Note: the PDK is modified. The flow below ran on IHP SG13G2 with a modified .lib file, in which the cells' delays, pin capacitances and power were randomly rescaled. The results are therefore not those of the original IHP SG13G2. The other PDK files (.lef, .gds, wire RC) are unchanged.

[src/rtl/axi4s_elastic_fifo.sv]
// axi4s_elastic_fifo: AXI4-Stream elastic buffer built on a DEPTH-entry circular store.
// Full-rate push/pop, registered upstream ready, first-word fall-through on the
// downstream side, and an optional store-and-forward (packet) mode with a
// deadlock escape for packets larger than the buffer.
module axi4s_elastic_fifo #(
  parameter int AXI_WIDTH   = 64,
  parameter int USER_WIDTH  = 1,
  parameter int DEPTH       = 4,
  parameter int PACKET_MODE = 0
) (
  input  logic                         clk_i,
  input  logic                         rst_i,
  input  logic [AXI_WIDTH-1:0]         m_tdata_i,
  input  logic                         m_tvalid_i,
  output logic                         m_tready_o,
  input  logic                         m_tlast_i,
  input  logic [AXI_WIDTH/8-1:0]       m_tkeep_i,
  input  logic [USER_WIDTH-1:0]        m_tuser_i,
  output logic [AXI_WIDTH-1:0]         s_tdata_o,
  output logic                         s_tvalid_o,
  input  logic                         s_tready_i,
  output logic                         s_tlast_o,
  output logic [AXI_WIDTH/8-1:0]       s_tkeep_o,
  output logic [USER_WIDTH-1:0]        s_tuser_o,
  output logic [$clog2(DEPTH+1)-1:0]   fill_level_o
);

  localparam int KEEP_W = AXI_WIDTH / 8;
  localparam int PTR_W  = $clog2(DEPTH);
  localparam int CNT_W  = $clog2(DEPTH + 1);
  localparam int ENT_W  = AXI_WIDTH + KEEP_W + 1 + USER_WIDTH;

  localparam logic [PTR_W-1:0] PTR_ONE  = PTR_W'(1);
  localparam logic [CNT_W-1:0] CNT_ONE  = CNT_W'(1);
  localparam logic [CNT_W-1:0] CNT_ZERO = CNT_W'(0);
  localparam logic [CNT_W-1:0] CNT_FULL = CNT_W'(DEPTH);

  // Storage is deliberately not reset; entries are only read once valid.
  logic [ENT_W-1:0] r_mem [DEPTH];

  logic [PTR_W-1:0] r_wr_ptr;
  logic [PTR_W-1:0] r_rd_ptr;
  logic [CNT_W-1:0] r_count;
  logic [CNT_W-1:0] r_pkt_count;
  logic             r_full;
  logic             r_fwd;
  logic             r_alive;

  logic             w_ready;
  logic             w_valid;
  logic             w_push;
  logic             w_pop;
  logic             w_rd_last;
  logic [ENT_W-1:0] w_rd_entry;
  logic [CNT_W-1:0] w_count_nxt;
  logic [CNT_W-1:0] w_pkt_nxt;
  logic             w_fwd_set;
  logic             w_fwd_nxt;

  // Upstream ready depends only on registers, never on s_tready_i.
  assign w_ready    = r_alive && !r_full;
  assign w_push     = m_tvalid_i && w_ready;
  assign w_pop      = w_valid && s_tready_i;
  assign w_rd_entry = r_mem[r_rd_ptr];
  assign w_rd_last  = w_rd_entry[USER_WIDTH];

  assign m_tready_o   = w_ready;
  assign s_tvalid_o   = w_valid;
  assign fill_level_o = r_count;
  assign {s_tdata_o, s_tkeep_o, s_tlast_o, s_tuser_o} = w_rd_entry;

  // Downstream valid: any beat in cut-through, a complete packet (or escape) in packet mode.
  always_comb begin
    w_valid = 1'b0;
    if (r_count == CNT_ZERO) begin
      w_valid = 1'b0;
    end else if (PACKET_MODE == 0) begin
      w_valid = 1'b1;
    end else begin
      w_valid = (r_pkt_count != CNT_ZERO) || r_fwd;
    end
  end

  // Occupancy update: simultaneous push and pop leave the count unchanged.
  always_comb begin
    w_count_nxt = r_count;
    case ({w_push, w_pop})
      2'b10:   w_count_nxt = r_count + CNT_ONE;
      2'b01:   w_count_nxt = r_count - CNT_ONE;
      default: w_count_nxt = r_count;
    endcase
  end

  // Number of stored packet terminators (beats with tlast set).
  always_comb begin
    w_pkt_nxt = r_pkt_count;
    case ({w_push && m_tlast_i, w_pop && w_rd_last})
      2'b10:   w_pkt_nxt = r_pkt_count + CNT_ONE;
      2'b01:   w_pkt_nxt = r_pkt_count - CNT_ONE;
      default: w_pkt_nxt = r_pkt_count;
    endcase
  end

  // Forwarding escape: a full buffer holding no tlast would otherwise never drain.
  assign w_fwd_set = r_full && (r_pkt_count == CNT_ZERO);

  // Escape flag holds until the oversize packet's tlast leaves, unless re-armed that cycle.
  always_comb begin
    w_fwd_nxt = r_fwd;
    if (PACKET_MODE == 0) begin
      w_fwd_nxt = 1'b0;
    end else if (w_fwd_set) begin
      w_fwd_nxt = 1'b1;
    end else if (w_pop && w_rd_last) begin
      w_fwd_nxt = 1'b0;
    end else begin
      w_fwd_nxt = r_fwd;
    end
  end

  // Control state: pointers, counts, full flag, escape flag and post-reset ready enable.
  always_ff @(posedge clk_i or posedge rst_i) begin
    if (rst_i) begin
      r_wr_ptr    <= '0;
      r_rd_ptr    <= '0;
      r_count     <= '0;
      r_pkt_count <= '0;
      r_full      <= 1'b0;
      r_fwd       <= 1'b0;
      r_alive     <= 1'b0;
    end else begin
      r_alive     <= 1'b1;
      r_count     <= w_count_nxt;
      r_pkt_count <= w_pkt_nxt;
      r_full      <= (w_count_nxt == CNT_FULL);
      r_fwd       <= w_fwd_nxt;
      if (w_push) begin
        r_wr_ptr <= r_wr_ptr + PTR_ONE;
      end
      if (w_pop) begin
        r_rd_ptr <= r_rd_ptr + PTR_ONE;
      end
    end
  end

  // Beat storage write: {data, keep, last, user} at the write pointer.
  always_ff @(posedge clk_i) begin
    if (w_push) begin
      r_mem[r_wr_ptr] <= {m_tdata_i, m_tkeep_i, m_tlast_i, m_tuser_i};
    end
  end

endmodule

[config.mk]
export PLATFORM = ihp-sg13g2
export DESIGN_NAME = axi4s_elastic_fifo
export DESIGN_NICKNAME = d
export VERILOG_FILES = /design/src/rtl/axi4s_elastic_fifo.sv
export SDC_FILE = /design/constraint.sdc
export NUM_CORES = 1
export LEC_CHECK = 0
export ABC_AREA = 1
export BUFFER_PORTS_ARGS = -buffer_cell sg13g2_buf_2
export CORE_ASPECT_RATIO = 1.4
export CORE_MARGIN = 18
export CORE_UTILIZATION = 50
export DETAILED_ROUTE_END_ITERATION = 16
export HOLD_SLACK_MARGIN = 0.03
export LIB_FILES = /design/modified/sg13g2_stdcell_typ_1p20V_25C.lib
export PLACE_DENSITY_LB_ADDON = 0.15
export SYNTH_ARGS = -nofsm -noshare
export SYNTH_HDL_FRONTEND = slang
export SYNTH_SLANG_ARGS = --single-unit
[constraint.sdc]
create_clock -name clk_i -period 1.72 [get_ports clk_i]
set_input_delay 0.086 -clock clk_i [delete_from_list [all_inputs] [get_ports clk_i]]
set_output_delay 0.086 -clock clk_i [all_outputs]
set_load 0.01 [all_outputs]
[ihp-sg13g2_excerpts/config.mk]
# From ihp-sg13g2/config.mk (excerpt)
# A value set with ?= is a default, which the design's own settings replace.
export DONT_USE_CELLS += \
sg13g2_lgcp_1 \
sg13g2_sighold \
sg13g2_slgcp_1 \
sg13g2_dfrbp_2
export MIN_ROUTING_LAYER    ?= Metal2
export MAX_ROUTING_LAYER    ?= Metal5
[ihp-sg13g2_excerpts/tech.lef]
# From ihp-sg13g2/lef/sg13g2_tech.lef (excerpt)
LAYER Metal2
  TYPE ROUTING ;
  DIRECTION VERTICAL ;
  PITCH 0.48 ;
  WIDTH 0.20 ;
END Metal2
LAYER Metal3
  TYPE ROUTING ;
  DIRECTION HORIZONTAL ;
  PITCH 0.42 ;
  WIDTH 0.20 ;
END Metal3
LAYER Metal4
  TYPE ROUTING ;
  DIRECTION VERTICAL ;
  PITCH 0.48 ;
  WIDTH 0.20 ;
END Metal4
LAYER Metal5
  TYPE ROUTING ;
  DIRECTION HORIZONTAL ;
  PITCH 0.42 ;
  WIDTH 0.20 ;
END Metal5
# From ihp-sg13g2/lef/sg13g2_stdcell.lef (excerpt)
SITE CoreSite
  CLASS CORE ;
  SIZE 0.48 BY 3.78 ;
END CoreSite
[ihp-sg13g2_excerpts/setRC.tcl]
# From ihp-sg13g2/setRC.tcl (excerpt)
# Resistance in kohm and capacitance in pF, per um of wire. Final timing uses extracted values instead.
set_layer_rc -layer Metal2 -resistance 2.53519E-03 -capacitance 1.69121E-04
set_layer_rc -layer Metal3 -resistance 1.54329E-03 -capacitance 1.82832E-04
set_layer_rc -layer Metal4 -resistance 6.31424E-04 -capacitance 1.66454E-04
set_layer_rc -layer Metal5 -resistance 6.84051E-04 -capacitance 8.57431E-05
set_wire_rc -signal -resistance 2.07259E-03 -capacitance 1.73072E-04
set_wire_rc -clock -resistance 2.48603E-03 -capacitance 1.44812E-04
[ihp-sg13g2_excerpts/modified/cells.lib]
/* modified .lib (not the original values) */
/* Excerpt of the modified library that the flow read. Cells: for some kinds of gate, the type with
   the most instances after synthesis of run 1. It also covers part of the worst setup path after
   layout of run 1. Delay tables are given for some arcs of that path, cut to the rows and columns
   near its slews and loads. Of an arc's conditions, only those that set its delay on the path are
   kept. The other tables are samples, cut to their first index points. Everything else is left out.
   */
/* /design/modified/sg13g2_stdcell_typ_1p20V_25C.lib (modified) */
library (sg13g2_stdcell_typ_1p20V_25C) {
  delay_model : table_lookup;
  capacitive_load_unit (1,pf);
  leakage_power_unit : "1pW";
  time_unit : "1ns";
  voltage_unit : "1V";
  nom_voltage : 1.2;
  power_lut_template (POWER_7x7ds1) {
    variable_1 : input_transition_time;
    variable_2 : total_output_net_capacitance;
  }
  lu_table_template (TIMING_DELAY_7x7ds1) {
    variable_1 : input_net_transition;
    variable_2 : total_output_net_capacitance;
  }
  power_lut_template (passive_POWER_7x1ds1) {
    variable_1 : input_transition_time;
  }
  cell (sg13g2_a21oi_1) {
    area : 9.072;
    cell_leakage_power : 50.3699;
    pin (Y) {
      direction : "output";
      function : "!((A1*A2)+B1)";
      timing () {
        related_pin : "A1";
        timing_sense : negative_unate;
        timing_type : combinational;
        cell_fall (TIMING_DELAY_7x7ds1) {
          index_1 ("0.0966, 0.174");
          index_2 ("0.001, 0.0234");
          values ( \
            "0.092654, 0.237987", \
            "0.11727, 0.287869" \
          );
        }
      }
      internal_power () {
        related_pin : "B1";
        rise_power (POWER_7x7ds1) {
          index_1 ("0.0186, 0.0966, 0.174");
          index_2 ("0.001, 0.0234, 0.039");
          values ( \
            "0.00321898, 0.00386123, 0.00380199", \
            "0.00313366, 0.00350401, 0.00357296", \
            "0.0033547, 0.00339413, 0.00347954" \
          );
        }
      }
    }
    pin (A1) {
      direction : "input";
      capacitance : 0.00328517;
    }
    pin (A2) {
      direction : "input";
      capacitance : 0.00332394;
    }
    pin (B1) {
      direction : "input";
      capacitance : 0.00313734;
    }
  }
  cell (sg13g2_a22oi_1) {
    area : 10.8486;
    pin (Y) {
      direction : "output";
      function : "!((A1*A2)+(B1*B2))";
      timing () {
        related_pin : "A2";
        timing_sense : negative_unate;
        timing_type : combinational;
        when : "(A1 * B1)";
        cell_rise (TIMING_DELAY_7x7ds1) {
          index_1 ("0.0186, 0.0966, 0.174");
          index_2 ("0.001, 0.0234, 0.039");
          values ( \
            "0.0828784, 0.25943, 0.380217", \
            "0.12344, 0.305034, 0.426568", \
            "0.148832, 0.343316, 0.465751" \
          );
        }
      }
    }
    pin (A1) {
      direction : "input";
      capacitance : 0.00338293;
    }
    pin (A2) {
      direction : "input";
      capacitance : 0.0033743;
    }
    pin (B1) {
      direction : "input";
      capacitance : 0.00331128;
    }
    pin (B2) {
      direction : "input";
      capacitance : 0.00328678;
    }
  }
  cell (sg13g2_buf_1) {
    area : 7.2576;
    cell_leakage_power : 83.8409;
    pin (X) {
      direction : "output";
      function : "A";
    }
    pin (A) {
      direction : "input";
      capacitance : 0.00205968;
    }
  }
  cell (sg13g2_buf_2) {
    area : 9.072;
    pin (X) {
      direction : "output";
      function : "A";
      timing () {
        related_pin : "A";
        timing_sense : positive_unate;
        timing_type : combinational;
        cell_rise (TIMING_DELAY_7x7ds1) {
          index_1 ("0.0186, 0.0966, 0.174");
          index_2 ("0.001, 0.0468");
          values ( \
            "0.0728888, 0.164063", \
            "0.121561, 0.21414", \
            "0.153053, 0.247558" \
          );
        }
      }
    }
    pin (A) {
      direction : "input";
      capacitance : 0.00238353;
    }
  }
  cell (sg13g2_buf_8) {
    area : 23.5872;
    pin (X) {
      direction : "output";
      function : "A";
      timing () {
        related_pin : "A";
        timing_sense : positive_unate;
        timing_type : combinational;
        cell_rise (TIMING_DELAY_7x7ds1) {
          index_1 ("0.0186, 0.0966, 0.174");
          index_2 ("0.001, 0.1872, 0.312");
          values ( \
            "0.0726315, 0.167324, 0.224351", \
            "0.121782, 0.218004, 0.274837", \
            "0.153759, 0.252533, 0.309244" \
          );
        }
      }
    }
    pin (A) {
      direction : "input";
      capacitance : 0.00779486;
    }
  }
  cell (sg13g2_dfrbpq_1) {
    area : 48.9888;
    cell_leakage_power : 321.625;
    pin (Q) {
      direction : "output";
      function : "IQ";
    }
    pin (CLK) {
      direction : "input";
      capacitance : 0.00310204;
      internal_power () {
        rise_power (passive_POWER_7x1ds1) {
          index_1 ("0.0186, 0.0966");
          values ( \
            "0.0190005, 0.0183361" \
          );
        }
      }
    }
    pin (D) {
      direction : "input";
      capacitance : 0.00158997;
    }
    pin (RESET_B) {
      direction : "input";
      capacitance : 0.00569706;
    }
    ff (IQ,IQN) {
      clear : "RESET_B'";
      clocked_on : "CLK";
      next_state : "D";
    }
  }
  cell (sg13g2_dfrbpq_2) {
    area : 50.8032;
    pin (Q) {
      direction : "output";
      function : "IQ";
      timing () {
        related_pin : "CLK";
        timing_sense : non_unate;
        timing_type : rising_edge;
        cell_rise (TIMING_DELAY_7x7ds1) {
          index_1 ("0.0186, 0.0966");
          index_2 ("0.001, 0.0468");
          values ( \
            "0.155755, 0.222498", \
            "0.190676, 0.25741" \
          );
        }
      }
    }
    pin (CLK) {
      direction : "input";
      capacitance : 0.00311255;
    }
    pin (D) {
      direction : "input";
      capacitance : 0.00159407;
    }
    pin (RESET_B) {
      direction : "input";
      capacitance : 0.00574641;
    }
    ff (IQ,IQN) {
      clear : "RESET_B'";
      clocked_on : "CLK";
      next_state : "D";
    }
  }
  cell (sg13g2_inv_1) {
    area : 5.4432;
    cell_leakage_power : 35.9118;
    pin (Y) {
      direction : "output";
      function : "!(A)";
      timing () {
        related_pin : "A";
        timing_sense : negative_unate;
        timing_type : combinational;
        cell_rise (TIMING_DELAY_7x7ds1) {
          index_1 ("0.0186, 0.0966");
          index_2 ("0.001, 0.0234");
          values ( \
            "0.0215929, 0.0891417", \
            "0.0418251, 0.133748" \
          );
        }
      }
    }
    pin (A) {
      direction : "input";
      capacitance : 0.00298215;
    }
  }
  cell (sg13g2_nand2_1) {
    area : 7.2576;
    cell_leakage_power : 40.6228;
    pin (Y) {
      direction : "output";
      function : "!(A*B)";
      timing () {
        related_pin : "A";
        timing_sense : negative_unate;
        timing_type : combinational;
        cell_rise (TIMING_DELAY_7x7ds1) {
          index_1 ("0.0186, 0.0966, 0.174");
          index_2 ("0.001, 0.0234");
          values ( \
            "0.031578, 0.120736", \
            "0.0607508, 0.180023", \
            "0.0753092, 0.226998" \
          );
        }
      }
      internal_power () {
        related_pin : "B";
        rise_power (POWER_7x7ds1) {
          index_1 ("0.0186, 0.0966, 0.174");
          index_2 ("0.001, 0.0234");
          values ( \
            "0.00203324, 0.00218702", \
            "0.00187423, 0.00204513", \
            "0.00199549, 0.00198085" \
          );
        }
      }
    }
    pin (A) {
      direction : "input";
      capacitance : 0.00268391;
    }
    pin (B) {
      direction : "input";
      capacitance : 0.00276965;
    }
  }
  cell (sg13g2_nor2_1) {
    area : 7.2576;
    cell_leakage_power : 69.6557;
    pin (Y) {
      direction : "output";
      function : "!(A+B)";
      timing () {
        related_pin : "A";
        timing_sense : negative_unate;
        timing_type : combinational;
        cell_rise (TIMING_DELAY_7x7ds1) {
          index_1 ("0.0186, 0.0966, 0.174");
          index_2 ("0.001, 0.0234");
          values ( \
            "0.0578881, 0.238625", \
            "0.0905426, 0.281575", \
            "0.108286, 0.31905" \
          );
        }
      }
    }
    pin (A) {
      direction : "input";
      capacitance : 0.00310149;
    }
    pin (B) {
      direction : "input";
      capacitance : 0.00297744;
    }
  }
  cell (sg13g2_o21ai_1) {
    area : 9.072;
    cell_leakage_power : 74.7176;
    pin (Y) {
      direction : "output";
      function : "!((A1+A2)*B1)";
      timing () {
        related_pin : "A1";
        timing_sense : negative_unate;
        timing_type : combinational;
        cell_rise (TIMING_DELAY_7x7ds1) {
          index_1 ("0.0186, 0.0966");
          index_2 ("0.001, 0.0234, 0.039");
          values ( \
            "0.0782046, 0.261644, 0.387251", \
            "0.111558, 0.299557, 0.425496" \
          );
        }
      }
    }
    pin (A1) {
      direction : "input";
      capacitance : 0.00438302;
    }
    pin (A2) {
      direction : "input";
      capacitance : 0.00434278;
    }
    pin (B1) {
      direction : "input";
      capacitance : 0.00417252;
    }
  }
  cell (sg13g2_tiehi) {
    area : 7.2576;
    cell_leakage_power : 45.8722;
    pin (L_HI) {
      direction : "output";
      function : "1";
    }
  }
  cell (sg13g2_xnor2_1) {
    area : 14.5152;
    cell_leakage_power : 118.808;
    pin (Y) {
      direction : "output";
      function : "!(A^B)";
      timing () {
        related_pin : "A";
        timing_sense : non_unate;
        timing_type : combinational;
        cell_rise (TIMING_DELAY_7x7ds1) {
          index_1 ("0.0186, 0.0966");
          index_2 ("0.001, 0.0234");
          values ( \
            "0.0859458, 0.294536", \
            "0.129462, 0.345361" \
          );
        }
      }
    }
    pin (A) {
      direction : "input";
      capacitance : 0.00663371;
    }
    pin (B) {
      direction : "input";
      capacitance : 0.00600421;
    }
  }
}
# results with the modified .lib
[After elaboration in Yosys (flattened, before gate mapping)]
Memory sizes are Yosys's and may differ from the RTL's.
Index checks and enable logic that the tools add are counted.
Storage, ports and cells
  output and inout bits: 79
  logic and storage cells: 22
  memories kept: 1
  input port bits: 78
  bits in registers: 9
  RAM bits: 296
Memories
  r_mem: words 4, width 74, read ports 1, clocked after Yosys merged registers in 0, wr ports 1, RTL line 39  | logic [ENT_W-1:0] r_mem [DEPTH];
Operators by class
  eq/ne operators: 3
  reduce and logical (&&, ||, !) cells: 5
  add/sub/neg operators: 4
  muxes and demuxes: 4
Operator list (number)
  3-bit case mux with 2 select lines: 1
  2-bit by 1-bit adder with 2-bit output, second input constant: 2
  3-bit by 1-bit adder with 3-bit output, second input constant: 1
  3-bit equality test, second input constant: 1
  1-bit logical AND: 3
  3-bit logical NOT: 1
  1-bit two-way mux: 3
  3-bit by 1-bit subtractor with 3-bit output, second input constant: 1
  2-bit by 1-bit equality test with 1-bit output, second input constant: 1
  2-bit equality test, second input constant: 1
  1-bit logical NOT: 1

[Logic depth before layout (Yosys ltp)]
Gate-level depths: netlist of run 1.
  word-level depth: 6
  depth in mapped cells: 10
  mapped depth without buffers: 9

[Least setup slack after synthesis of run 1]
No wires, ideal clock.
  path type: register to register
  start point: register r_full
  end point: memory r_mem[0][29] (netlist bit)
  slack: 540 ps
  path buffers: 3
  stages on the path, launching flop included: 8
  period minus slack after synthesis: 1180 ps
  setup time: 121 ps
  required time: 1599 ps
  arrival: 1059 ps
  cell sequence: dfrbpq_1 -> inv_1 -> nand3_1 -> buf_4 -> nor3_2 -> buf_2 -> buf_4 -> a21oi_1
On the way
  cells in the longest elaborated chain, start to end: 5
RTL lines
  from (decl): RTL line 45  | logic r_full;
  from (signal assigned): RTL line 135  | r_full <= (w_count_nxt == CNT_FULL);
  1-bit logical NOT: RTL line 61  | assign w_ready = r_alive && !r_full;
  1-bit logical AND: RTL line 61
  1-bit logical AND: RTL line 62  | assign w_push = m_tvalid_i && w_ready;
  1-bit two-way mux: RTL line 148  | if (w_push) begin
  1-bit two-way mux (implied by the code): RTL line 149  | r_mem[r_wr_ptr] <= {m_tdata_i, m_tkeep_i, m_tlast_i, m_tuser_i};
  to (decl): RTL line 39
Every way passes these cells.

[Worst setup path in the final report of run 1]
  start point: register r_rd_ptr[0]
  end point: output s_tdata_o[39]
On the way
  cells in the longest elaborated chain, start to end: 1
RTL lines
  from (decl): RTL line 42  | logic [PTR_W-1:0] r_rd_ptr;
  from (signal assigned): RTL line 141  | r_rd_ptr <= r_rd_ptr + PTR_ONE;
  memory 4 x 74 bit
  to (decl): RTL line 19  | output logic [AXI_WIDTH-1:0] s_tdata_o,
Every way passes these cells.

[Cells and area after synthesis of run 1, for the excerpt's cell types]
Instances and area
  nand2_1: number 311, area 2257.1 um^2
  dfrbpq_1: number 305, area 14941.6 um^2
  a21oi_1: number 298, area 2703.5 um^2
  nor2_1: number 154, area 1117.7 um^2
  o21ai_1: number 148, area 1342.7 um^2
  inv_1: number 86, area 468.1 um^2
  a22oi_1: number 74, area 802.8 um^2
  buf_1: number 49, area 355.6 um^2
  buf_2: number 33, area 299.4 um^2
  xnor2_1: number 3, area 43.5 um^2
  buf_8: number 2, area 47.2 um^2
  tiehi: number 1, area 7.3 um^2
  types not in the excerpt (8): number 46, area 627.8 um^2
  all cells: number 1510, area 25014.2 um^2

[Cell delays on the worst setup path of the routed design of run 1]
Extracted parasitics: loads include the wires, and delays are computed at the effective capacitance, not at the whole load.
Start of the path
  path type: register to output
  clock arrival at the launching flip-flop: 0.4155 ns
Arc by arc
  dfrbpq_2: pins CLK to Q, edges rise to rise, input wire delay 0.0000 ns, input slew 0.0348 ns, fanout 3, output load 0.0336 pF, cell delay 0.2099 ns
  buf_8: pins A to X, edges rise to rise, input wire delay 0.0007 ns, input slew 0.0734 ns, fanout 8, output load 0.0592 pF, cell delay 0.1365 ns
  buf_8: pins A to X, edges rise to rise, input wire delay 0.0019 ns, input slew 0.0560 ns, fanout 8, output load 0.0524 pF, cell delay 0.1218 ns
  buf_2: pins A to X, edges rise to rise, input wire delay 0.0016 ns, input slew 0.0511 ns, fanout 8, output load 0.0354 pF, cell delay 0.1619 ns
  a21oi_1: pins A1 to Y, edges rise to fall, input wire delay 0.0004 ns, input slew 0.1058 ns, fanout 1, output load 0.0041 pF, cell delay 0.1163 ns
  a22oi_1: pins A2 to Y, edges fall to rise, input wire delay 0.0000 ns, input slew 0.0782 ns, fanout 1, output load 0.0084 pF, cell delay 0.1735 ns
  buf_2: pins A to X, edges rise to rise, input wire delay 0.0002 ns, input slew 0.1495 ns, fanout 1, output load 0.0147 pF, cell delay 0.1710 ns
End of the path
  arrival: 1.5116 ns
  required time: 1.6340 ns
  slack: 0.1224 ns

# results with the modified .lib
==> run_results.csv, run 1 <==
group,metric,value,unit
floorplanning,die_h,301,um
logic_synthesis,synth_mux_area_frac,0,
global_routing,use_metal3,0.143,
cells_and_area,antenna_cells,0,
setup_path,critPathRequiredTime,1.63,ns
floorplanning,num_rows,69,
floorplanning,die_w,225,um
setup_path,crit_path_max_incr_delay,0.21,ns
global_routing,grt_first_pass_wirelength,78500,um
cells_and_area,final_common_cell,"nand2_1",
timing,fin_crit,1.60,ns
floorplanning,tap_cells,0,
timing,finalMaxSlewViolations,0,
timing,setup_viol,0,
cells_and_area,design_area,0.0333,mm^2
clock_tree,clockRootBuffer,"buf_8",
logic_synthesis,yosysWarnings,1,
timing,drv_fanout,0,
logic_synthesis,netlist_area,0.0250,mm^2
logic_synthesis,yosysSeqAreaShare,0.597,
floorplanning,start_util,0.508,
cells_and_area,final_cell_mix,"nand2_1 (306), dfrbpq_1 (303), tiehi (297)",
floorplanning,coreArea,0.0492,mm^2
logic_synthesis,synth-compound-area-share,0.194,
route,wl_per_cell,22.6,um
logic_synthesis,synth_comb_area_leader,"compound AO/OA/AOI/OAI gates",
global_routing,grt_max_degree,9,
global_routing,grt.busiest_layer,"Metal2",
clock_tree,cts_tree,"done",
setup_path,cp_num_buf_inv,4,
setup_path,cpLargestDelayFamily,"buffers and inverters",
cells_and_area,fillers,2349,
clock_tree,cts_sinks,305,
timing,rsz0062_at_grt,"yes",
pwr,vdd_drop_max,39.7,mV
setup_path,crit_path_end_kind,"primary output",
global_routing,gr-usage-metal4,0.00235,
timing,fmax,626,MHz
clock_tree,htree_levels,3,
setup_path,worst_path_max_delay_cell,"dfrbpq_2",
route,dr_total_vias,11800,
place,place_hpwl,37500,um
timing,max_slew_margin,0.886,
clock_tree,clkTransAtPathRegs,0.03,ns
route,wl,49400,um
cells_and_area,fin_nets,2263,
timing,hold_viol,0,
logic_synthesis,ys_types,20,
place,placed_cell_area,0.0295,mm^2
pwr,power_leakage,917,nW
global_routing,grtUsageTotal,0.0967,
logic_synthesis,ys_ff_latch,305,
place,gp_congestion,0.501,
clock_tree,cts_buffers,48,
floorplanning,io_pins,157,
timing,fin_crit_sh,0.929,
cells_and_area,multi_input_area,0.00846,mm^2
route,drc_errors,0,
route,postRouteAntennaNets,0,
logic_synthesis,synth_xor_area_frac,0.00174,
flow_run,max_cap_viol_count,0,
clock_tree,postCtsSetupRepairBufs,0,
route,detail_route.vias_per_cell,5.41,
route,drtPass1Iterations,4,
hold_path,hp-class,"in2reg",
logic_synthesis,avgSynthCellArea,16.6,um^2
cells_and_area,area_delta_synth_final,33.1,%
outcome,status,"finished clean",
global_routing,grt_pass1_vias,12200,
global_routing,use_metal2,0.254,
timing,tightest_slew,0.286,ns
setup_path,critPathMaxFanout,8,
setup_path,critPathKind,"reg2out",
cells_and_area,drive_above_1_share,0.160,
logic_synthesis,synthSimpleGateAreaFrac,0.140,
cells_and_area,final_core_util,0.677,
clock_tree,insertion_delay,0.42,ns
clock_tree,cts_buffer_depth,3,
cells_and_area,ff_latch_area,0.0149,mm^2
timing,fin_worst_skew,0.00659,ns
setup_path,cp_data_arrival_time,1.51,ns
setup_path,crit_path_cell_trace,"buf_8 -> buf_8 -> buf_2 -> a21oi_1 -> a22oi_1 -> buf_2",
setup_path,startpoint_type,"flip-flop",
pwr,pwr_density_cell,1260,mW/mm^2
logic_synthesis,syn_inst,1510,
global_routing,gr-total-overflow,0,
floorplanning,die-area,0.0677,mm^2
global_routing,antenna_found_initial,0,
place,port_buffers,156,
route,drt_iter0_markers,666,
[worst reg2reg max path: stages, from the launching register on]
cell      delay (ns)
dfrbpq_1        0.17
inv_1           0.03
nand3_1         0.08
buf_2           0.19
nor3_2          0.17
buf_1           0.20
buf_8           0.14
buf_1           0.21
nor2_1          0.10
a21oi_1         0.10
[registers in the layout, indices dropped and copies added (netlist names)]
register and count:
r_alive 1, r_mem 296, r_wr_ptr 2, fill_level_o 3, r_rd_ptr 2, r_full 1
[synth_stat cells (all sizes together)]
cell type  count  area, um^2
nand4          1        10.9
tiehi          1        7.26
nor3           2        32.7
nand3          4        36.3
xnor2          3        43.5
a22oi         74         803
nor2         155        1130
a21oi        298        2700
nand2        313        2280
o21ai        148        1340
nor2b          2        21.8
inv           86         468
buf          118        1200
dfrbpq       305       14900
[report_power, final]
| part | switching, mW | internal [mW] | total [mW] |
|---|---|---|---|
| registers | 1.19 | 24.2 | 25.4 |
| logic | 4.84 | 4.94 | 9.77 |
| clock network | 2.07 | 4.60 | 6.67 |
[cell families after synthesis]
| family | after synthesis |
|---|---|
| AO/OA/AOI/OAI | 520 |
| XOR/XNOR | 3 |
| buffers and inverters | 204 |
| flip-flops | 305 |
| other | 1 |
| AND/OR/NAND/NOR | 477 |
[layer usage]
layer	share of wire	wire [um]	vias up
Metal5	0	0	-
Metal4	0.028	1380	0
Metal3	0.41	20300	196
Metal2	0.56	27700	5286
Metal1	-	-	6349
[layout make-up]
| cell class | instances | share of cell area |
|---|---|---|
| timing repair buffer | 447 | 0.156 |
| inverter | 86 | 0.0143 |
| tie | 297 | 0.0647 |
| sequential | 305 | 0.449 |
| clock inverter | 1 | 0.000545 |
| multi-input combinational | 1000 | 0.254 |
| clock buffer | 50 | 0.0613 |
[repair_timing]
action | in CTS | in global routing
hold buffers | 76 | 0
hold endpoints to repair | 299 | 0
endpoints found under the setup margin | 69 | 67
pin swaps | 5 | 21
resized for setup | 48 | 63
[stage by stage]
| step | setup slack, ns | setup TNS (ns) | power (mW) | hold WS [ns] | cells |
|---|---|---|---|---|---|
| finish | 0.122 | 0 | 41.9 | 0.144 | 2186 |
| global route | -0.0250 | -0.136 | 43.5 | 0.138 | 2186 |
| CTS | 0.000355 | 0 | 41.6 | 0.114 | 2186 |
| detailed placement | -0.0129 | -0.0129 | 34.6 | 0.300 | 2059 |
| global placement | 0.176 | 0 | 34.3 | 0.297 | 2058 |
| floorplan | 0.540 | 0 | 30.7 | 0.260 | 1806 |
[final timing paths]
path	start	endpoint	slack, ns	depth (start not counted)
hold reg to reg	r_mem[3][2]	r_mem[3][2]	0.31	2
setup / recovery	r_rd_ptr[0]	s_tdata_o[39]	0.12	6
setup reg to reg	r_full	r_mem[2][70]	0.19	9
hold / removal	m_tvalid_i	r_wr_ptr[0]	0.14	4
max in group asynchronous	rst_i	r_wr_ptr[0]	0.91	4
min in group asynchronous	rst_i	r_rd_ptr[0]	0.44	3
Note: power is estimated with default switching activity, not from simulation.
==> run 2: changes to the inputs <==
- HOLD_SLACK_MARGIN: 0.03 -> 0.15
# results with the modified .lib
==> run_results.csv, run 2 (same netlist as run 1, synthesis figures left out) <==
group,metric,value,unit
floorplanning,die_w,225,um
setup_path,critPathRequiredTime,1.63,ns
timing,hold_viol,0,
setup_path,crit_path_end_kind,"primary output",
setup_path,crit_path_cell_trace,"buf_8 -> buf_8 -> buf_2 -> a21oi_1 -> a22oi_1 -> buf_2",
timing,drv_fanout,0,
timing,tightest_slew,0.286,ns
global_routing,gr-total-overflow,0,
route,wl_metal4,1360,um
pwr,vdd_drop_max,39.8,mV
timing,max_slew_margin,0.886,
setup_path,startpoint_type,"flip-flop",
cells_and_area,stdcell_count,2187,
setup_path,crit_path_max_incr_delay,0.21,ns
clock_tree,clkTransAtPathRegs,0.03,ns
route,drc_errors,0,
timing,fin_worst_skew,0.00660,ns
cells_and_area,area_delta_synth_final,33.2,%
clock_tree,clockRootBuffer,"buf_8",
setup_path,reg2regPathDepth,9,
timing,fmax,628,MHz
clock_tree,insertion_delay,0.41,ns
cells_and_area,fillers,2349,
clock_tree,postCtsSetupRepairBufs,0,
clock_tree,cts_buffers,48,
floorplanning,start_util,0.508,
floorplanning,io_pins,157,
pwr,seq_power_share,0.607,
global_routing,grtUsageTotal,0.0967,
route,dr_total_vias,11800,
cells_and_area,fin_nets,2264,
pwr,p_comb_frac,0.233,
cells_and_area,antenna_cells,0,
floorplanning,die_h,301,um
place,place_hpwl,37500,um
route,drtPass1Iterations,4,
cells_and_area,final_cell_mix,"nand2_1 (306), dfrbpq_1 (303), tiehi (297)",
cells_and_area,largest_register_ffs,296,
floorplanning,tap_cells,0,
global_routing,grt_pass1_vias,12200,
timing,fin_ws,0.127,ns
outcome,status,"finished clean",
clock_tree,cts_buffer_depth,3,
clock_tree,htree_levels,3,
setup_path,cp_num_buf_inv,4,
timing,totalNegativeSetupSlack,0,ns
setup_path,path_depth,6,
timing,fin_crit_sh,0.926,
setup_path,critPathMaxFanout,8,
route,drt_iter0_markers,635,
place,port_buffers,156,
pwr,pwr-share-clk,0.159,
setup_path,cpLargestDelayFamily,"buffers and inverters",
timing,setup_viol,0,
global_routing,grt_max_degree,9,
place,dp_slack,-0.0129,ns
route,wl_metal2,27800,um
floorplanning,die-area,0.0677,mm^2
clock_tree,cts_sinks,305,
flow_run,max_cap_viol_count,0,
pwr,internal_power,33.8,mW
clock_tree,cts_tree,"done",
pwr,swShare,0.193,
floorplanning,coreArea,0.0492,mm^2
place,gp_congestion,0.501,
route,detail_route.vias_per_cell,5.41,
timing,rsz0062_at_grt,"yes",
hold_path,worstHoldPathCells,2,
floorplanning,num_rows,69,
cells_and_area,final_common_cell,"nand2_1",
cells_and_area,regMostFlops,"r_mem",
pwr,power_leakage,916,nW
route,wl_per_cell,22.5,um
global_routing,antenna_found_initial,0,
global_routing,grt_first_pass_wirelength,78500,um
hold_path,hp-class,"reg2reg",
setup_path,critPathKind,"reg2out",
pwr,total_power,41.9,mW
place,dpl.cell_count,2059,
setup_path,worst_path_max_delay_cell,"dfrbpq_2",
cells_and_area,drive_above_1_share,0.160,
pwr,p_switching,8.09,mW
route,wl,49300,um
timing,fin_crit,1.59,ns
timing,finalMaxSlewViolations,0,
pwr,pwr_density_cell,1260,mW/mm^2
route,postRouteAntennaNets,0,
setup_path,cp_data_arrival_time,1.51,ns
route,route.metal3.wl,20200,um
## run 2: cell count changes in the layout (fill, tap and decap cells not counted), sizes merged
cell,before,now
dlygate4sd3,76,77
## run 2: per-stage QoR
step / hold slack (ns) / utilization / cell area, um^2
2_1_floorplan: 0.260 / - / 27200
3_3_place_gp: 0.297 / 0.600 / 29500
3_5_place_dp: 0.300 / 0.600 / 29500
4_1_cts: 0.309 / 0.671 / 33000
5_1_grt: 0.321 / 0.677 / 33300
6_report: 0.309 / 0.677 / 33300
## run 2: worst min-delay path, cell delays in order, from the launching register on
cell      delay (ns)
dfrbpq_1        0.17
nand2_1         0.06
o21ai_1         0.05
## run 2: per-layer routing
layer | GRT usage | vias up | share of wire
Metal5 | 0 | - | 0
Metal4 | 0.00235 | 0 | 0.028
Metal3 | 0.143 | 188 | 0.41
Metal2 | 0.254 | 5283 | 0.56
Metal1 | - | 6352 | -
## run 2: power by group through the flow
stage	clock network (mW)	registers [mW]	logic, mW
after floorplan	0	25.1	5.60
after global placement	0	25.5	8.84
after detailed placement	0	25.6	9.06
after CTS	6.76	25.4	9.47
after global routing	7.01	25.7	10.8
final	6.67	25.4	9.77
## run 2: timing repair
item                                   4_1_cts  5_1_grt
endpoints found under the hold margin      302        0
gates resized for setup                     48       63
pin swaps                                    5       21
hold buffers                                77        0
setup endpoints to repair                   69       67
## run 2: final cells by class
| class | instances | area, um^2 | area share |
|---|---|---|---|
| Timing Repair Buffer | 448 | 5230 | 0.157 |
| Clock inverter | 1 | 18.1 | 0.000544 |
| Clock buffer | 50 | 2040 | 0.0613 |
| Sequential cell | 305 | 14900 | 0.448 |
| Inverter | 86 | 475 | 0.0143 |
| Tie cell | 297 | 2160 | 0.0647 |
| Multi-Input combinational cell | 1000 | 8460 | 0.254 |
## run 2: final timing paths
kind                            slack (ns)   startpoint             to
worst max-delay path                  0.13  r_rd_ptr[0]  s_tdata_o[39]
worst min-delay path                  0.31  r_mem[3][1]    r_mem[3][1]
worst max register to register        0.19       r_full   r_mem[2][70]
worst min register to register        0.31  r_mem[3][1]    r_mem[3][1]
max in group asynchronous             0.91        rst_i    r_wr_ptr[0]
min in group asynchronous             0.44        rst_i    r_rd_ptr[0]
==> run 3: changes to the inputs <==
- PLACE_DENSITY_LB_ADDON: 0.15 -> 0.08
# results with the modified .lib
==> run_results.csv, run 3 (same netlist as run 1, synthesis figures left out) <==
group,metric,value,unit
place,port_buffers,156,
timing,max_slew_margin,0.885,
setup_path,cp_data_arrival_time,1.53,ns
timing,finalMaxSlewViolations,0,
cells_and_area,largest_register_ffs,296,
clock_tree,htree_levels,3,
floorplanning,die-area,0.0677,mm^2
hold_path,worstHoldPathCells,6,
outcome,status,"finished clean",
pwr,pwr_density_cell,1260,mW/mm^2
setup_path,startpoint_type,"flip-flop",
global_routing,gr-total-overflow,0,
timing,fin_crit_sh,0.941,
setup_path,crit_path_end_kind,"primary output",
floorplanning,coreArea,0.0492,mm^2
route,detail_route.vias_per_cell,5.39,
cells_and_area,area_delta_synth_final,35.7,%
clock_tree,cts_buffer_depth,3,
timing,drv_fanout,0,
cells_and_area,drive_above_1_share,0.180,
place,place_hpwl,37900,um
floorplanning,tap_cells,0,
clock_tree,cts_buffers,48,
timing,rsz0062_at_grt,"yes",
pwr,power_leakage,896,nW
floorplanning,die_h,301,um
cells_and_area,final_cell_mix,"dfrbpq_1 (303), tiehi (297), nand2_1 (289)",
setup_path,reg2regPathDepth,9,
route,drtPass1Iterations,5,
global_routing,grt_max_degree,9,
timing,whs,0.268,ns
timing,fin_worst_skew,0.00475,ns
clock_tree,cts_tree,"done",
place,gp_congestion,0.503,
cells_and_area,regMostFlops,"r_mem",
global_routing,grt_first_pass_wirelength,77900,um
global_routing,antenna_found_initial,0,
setup_path,critPathKind,"reg2out",
cells_and_area,fin_nets,2265,
cells_and_area,antenna_cells,0,
clock_tree,insertion_delay,0.41,ns
cells_and_area,final_common_cell,"dfrbpq_1",
timing,setup_viol,0,
clock_tree,clkTransAtPathRegs,0.03,ns
clock_tree,cts_sinks,305,
timing,totalNegativeSetupSlack,0,ns
floorplanning,die_w,225,um
global_routing,grtUsageTotal,0.0964,
timing,hold_viol,0,
route,postRouteAntennaNets,0,
floorplanning,start_util,0.508,
hold_path,hp-class,"in2reg",
timing,fmax,618,MHz
timing,tightest_slew,0.289,ns
floorplanning,num_rows,69,
setup_path,critPathRequiredTime,1.63,ns
pwr,vdd_drop_max,21.1,mV
cells_and_area,fillers,2316,
route,wl,49900,um
route,drc_errors,0,
clock_tree,clockRootBuffer,"buf_8",
route,drt_iter0_markers,654,
route,wl_per_cell,22.8,um
floorplanning,io_pins,157,
timing,fin_crit,1.62,ns
setup_path,critPathMaxFanout,8,
global_routing,grt_pass1_vias,12000,
route,dr_total_vias,11800,
flow_run,max_cap_viol_count,0,
-- run 3: cell count changes in the layout (fill, tap and decap cells not counted), moves of 8 or more --
| cell | change |
|---|---|
| buf_1 | -18 |
| buf_16 | +8 |
| buf_8 | +16 |
| nand2_1 | -17 |
| nand2_2 | +17 |
-- run 3: per-stage QoR --
stage	instance area (um^2)	total power [mW]	instances	worst slack, ns	utilization
after global placement	29600	34.5	2053	0.0923	0.602
after global routing	34000	44.3	2188	-0.0444	0.690
after CTS	33100	41.7	2184	-0.0410	0.672
final	34000	42.7	2188	0.101	0.690
after floorplan	27200	30.7	1806	0.540	-
after detailed placement	29600	34.8	2054	-0.167	0.602
-- run 3: report_power, final --
part | switching [mW] | internal, mW | total [mW]
Clock | 2.05 | 4.60 | 6.65
Combinational | 4.94 | 5.61 | 10.5
Sequential | 1.22 | 24.2 | 25.5
-- run 3: final cells by class --
cell class | instances | area, um^2 | area share
flip-flops and latches | 305 | 14900 | 0.440
inverters | 86 | 479 | 0.0141
multi-input cells | 1000 | 8550 | 0.252
repair buffers | 449 | 5760 | 0.170
clock buffers | 50 | 2040 | 0.0601
tie cells | 297 | 2160 | 0.0635
clock inverters | 1 | 18.1 | 0.000534
-- run 3: repair_timing --
action | CTS | global route
endpoints found under the hold margin | 301 | 0
gates resized for setup | 42 | 131
setup buffers | 3 | 4
setup endpoints to repair | 78 | 175
pin swaps | 11 | 34
hold buffers | 76 | 0
-- run 3: path summary, 6_finish.rpt --
check	startpoint	endpoint	slack (ns)
worst max-delay path	r_rd_ptr[0]	s_tdata_o[21]	0.10
worst min-delay path	m_tvalid_i	r_mem[2][62]	0.27
worst max register to register	r_full	r_mem[2][68]	0.12
worst min register to register	r_mem[1][56]	r_mem[1][56]	0.31
max in group asynchronous	rst_i	r_alive	0.90
min in group asynchronous	rst_i	r_rd_ptr[0]	0.45
-- run 3: worst max-delay path, stage by stage (launching register included) --
cell	delay (ns)
dfrbpq_2	0.28
buf_8	0.16
buf_4	0.15
a21oi_1	0.14
a22oi_1	0.21
buf_2	0.18
-- run 3: per-layer routing --
metal,share of wire,GRT usage,routed length [um]
Metal2,0.56,0.255,28200
Metal3,0.41,0.141,20400
Metal4,0.027,0.00307,1360
Metal5,0,0,0
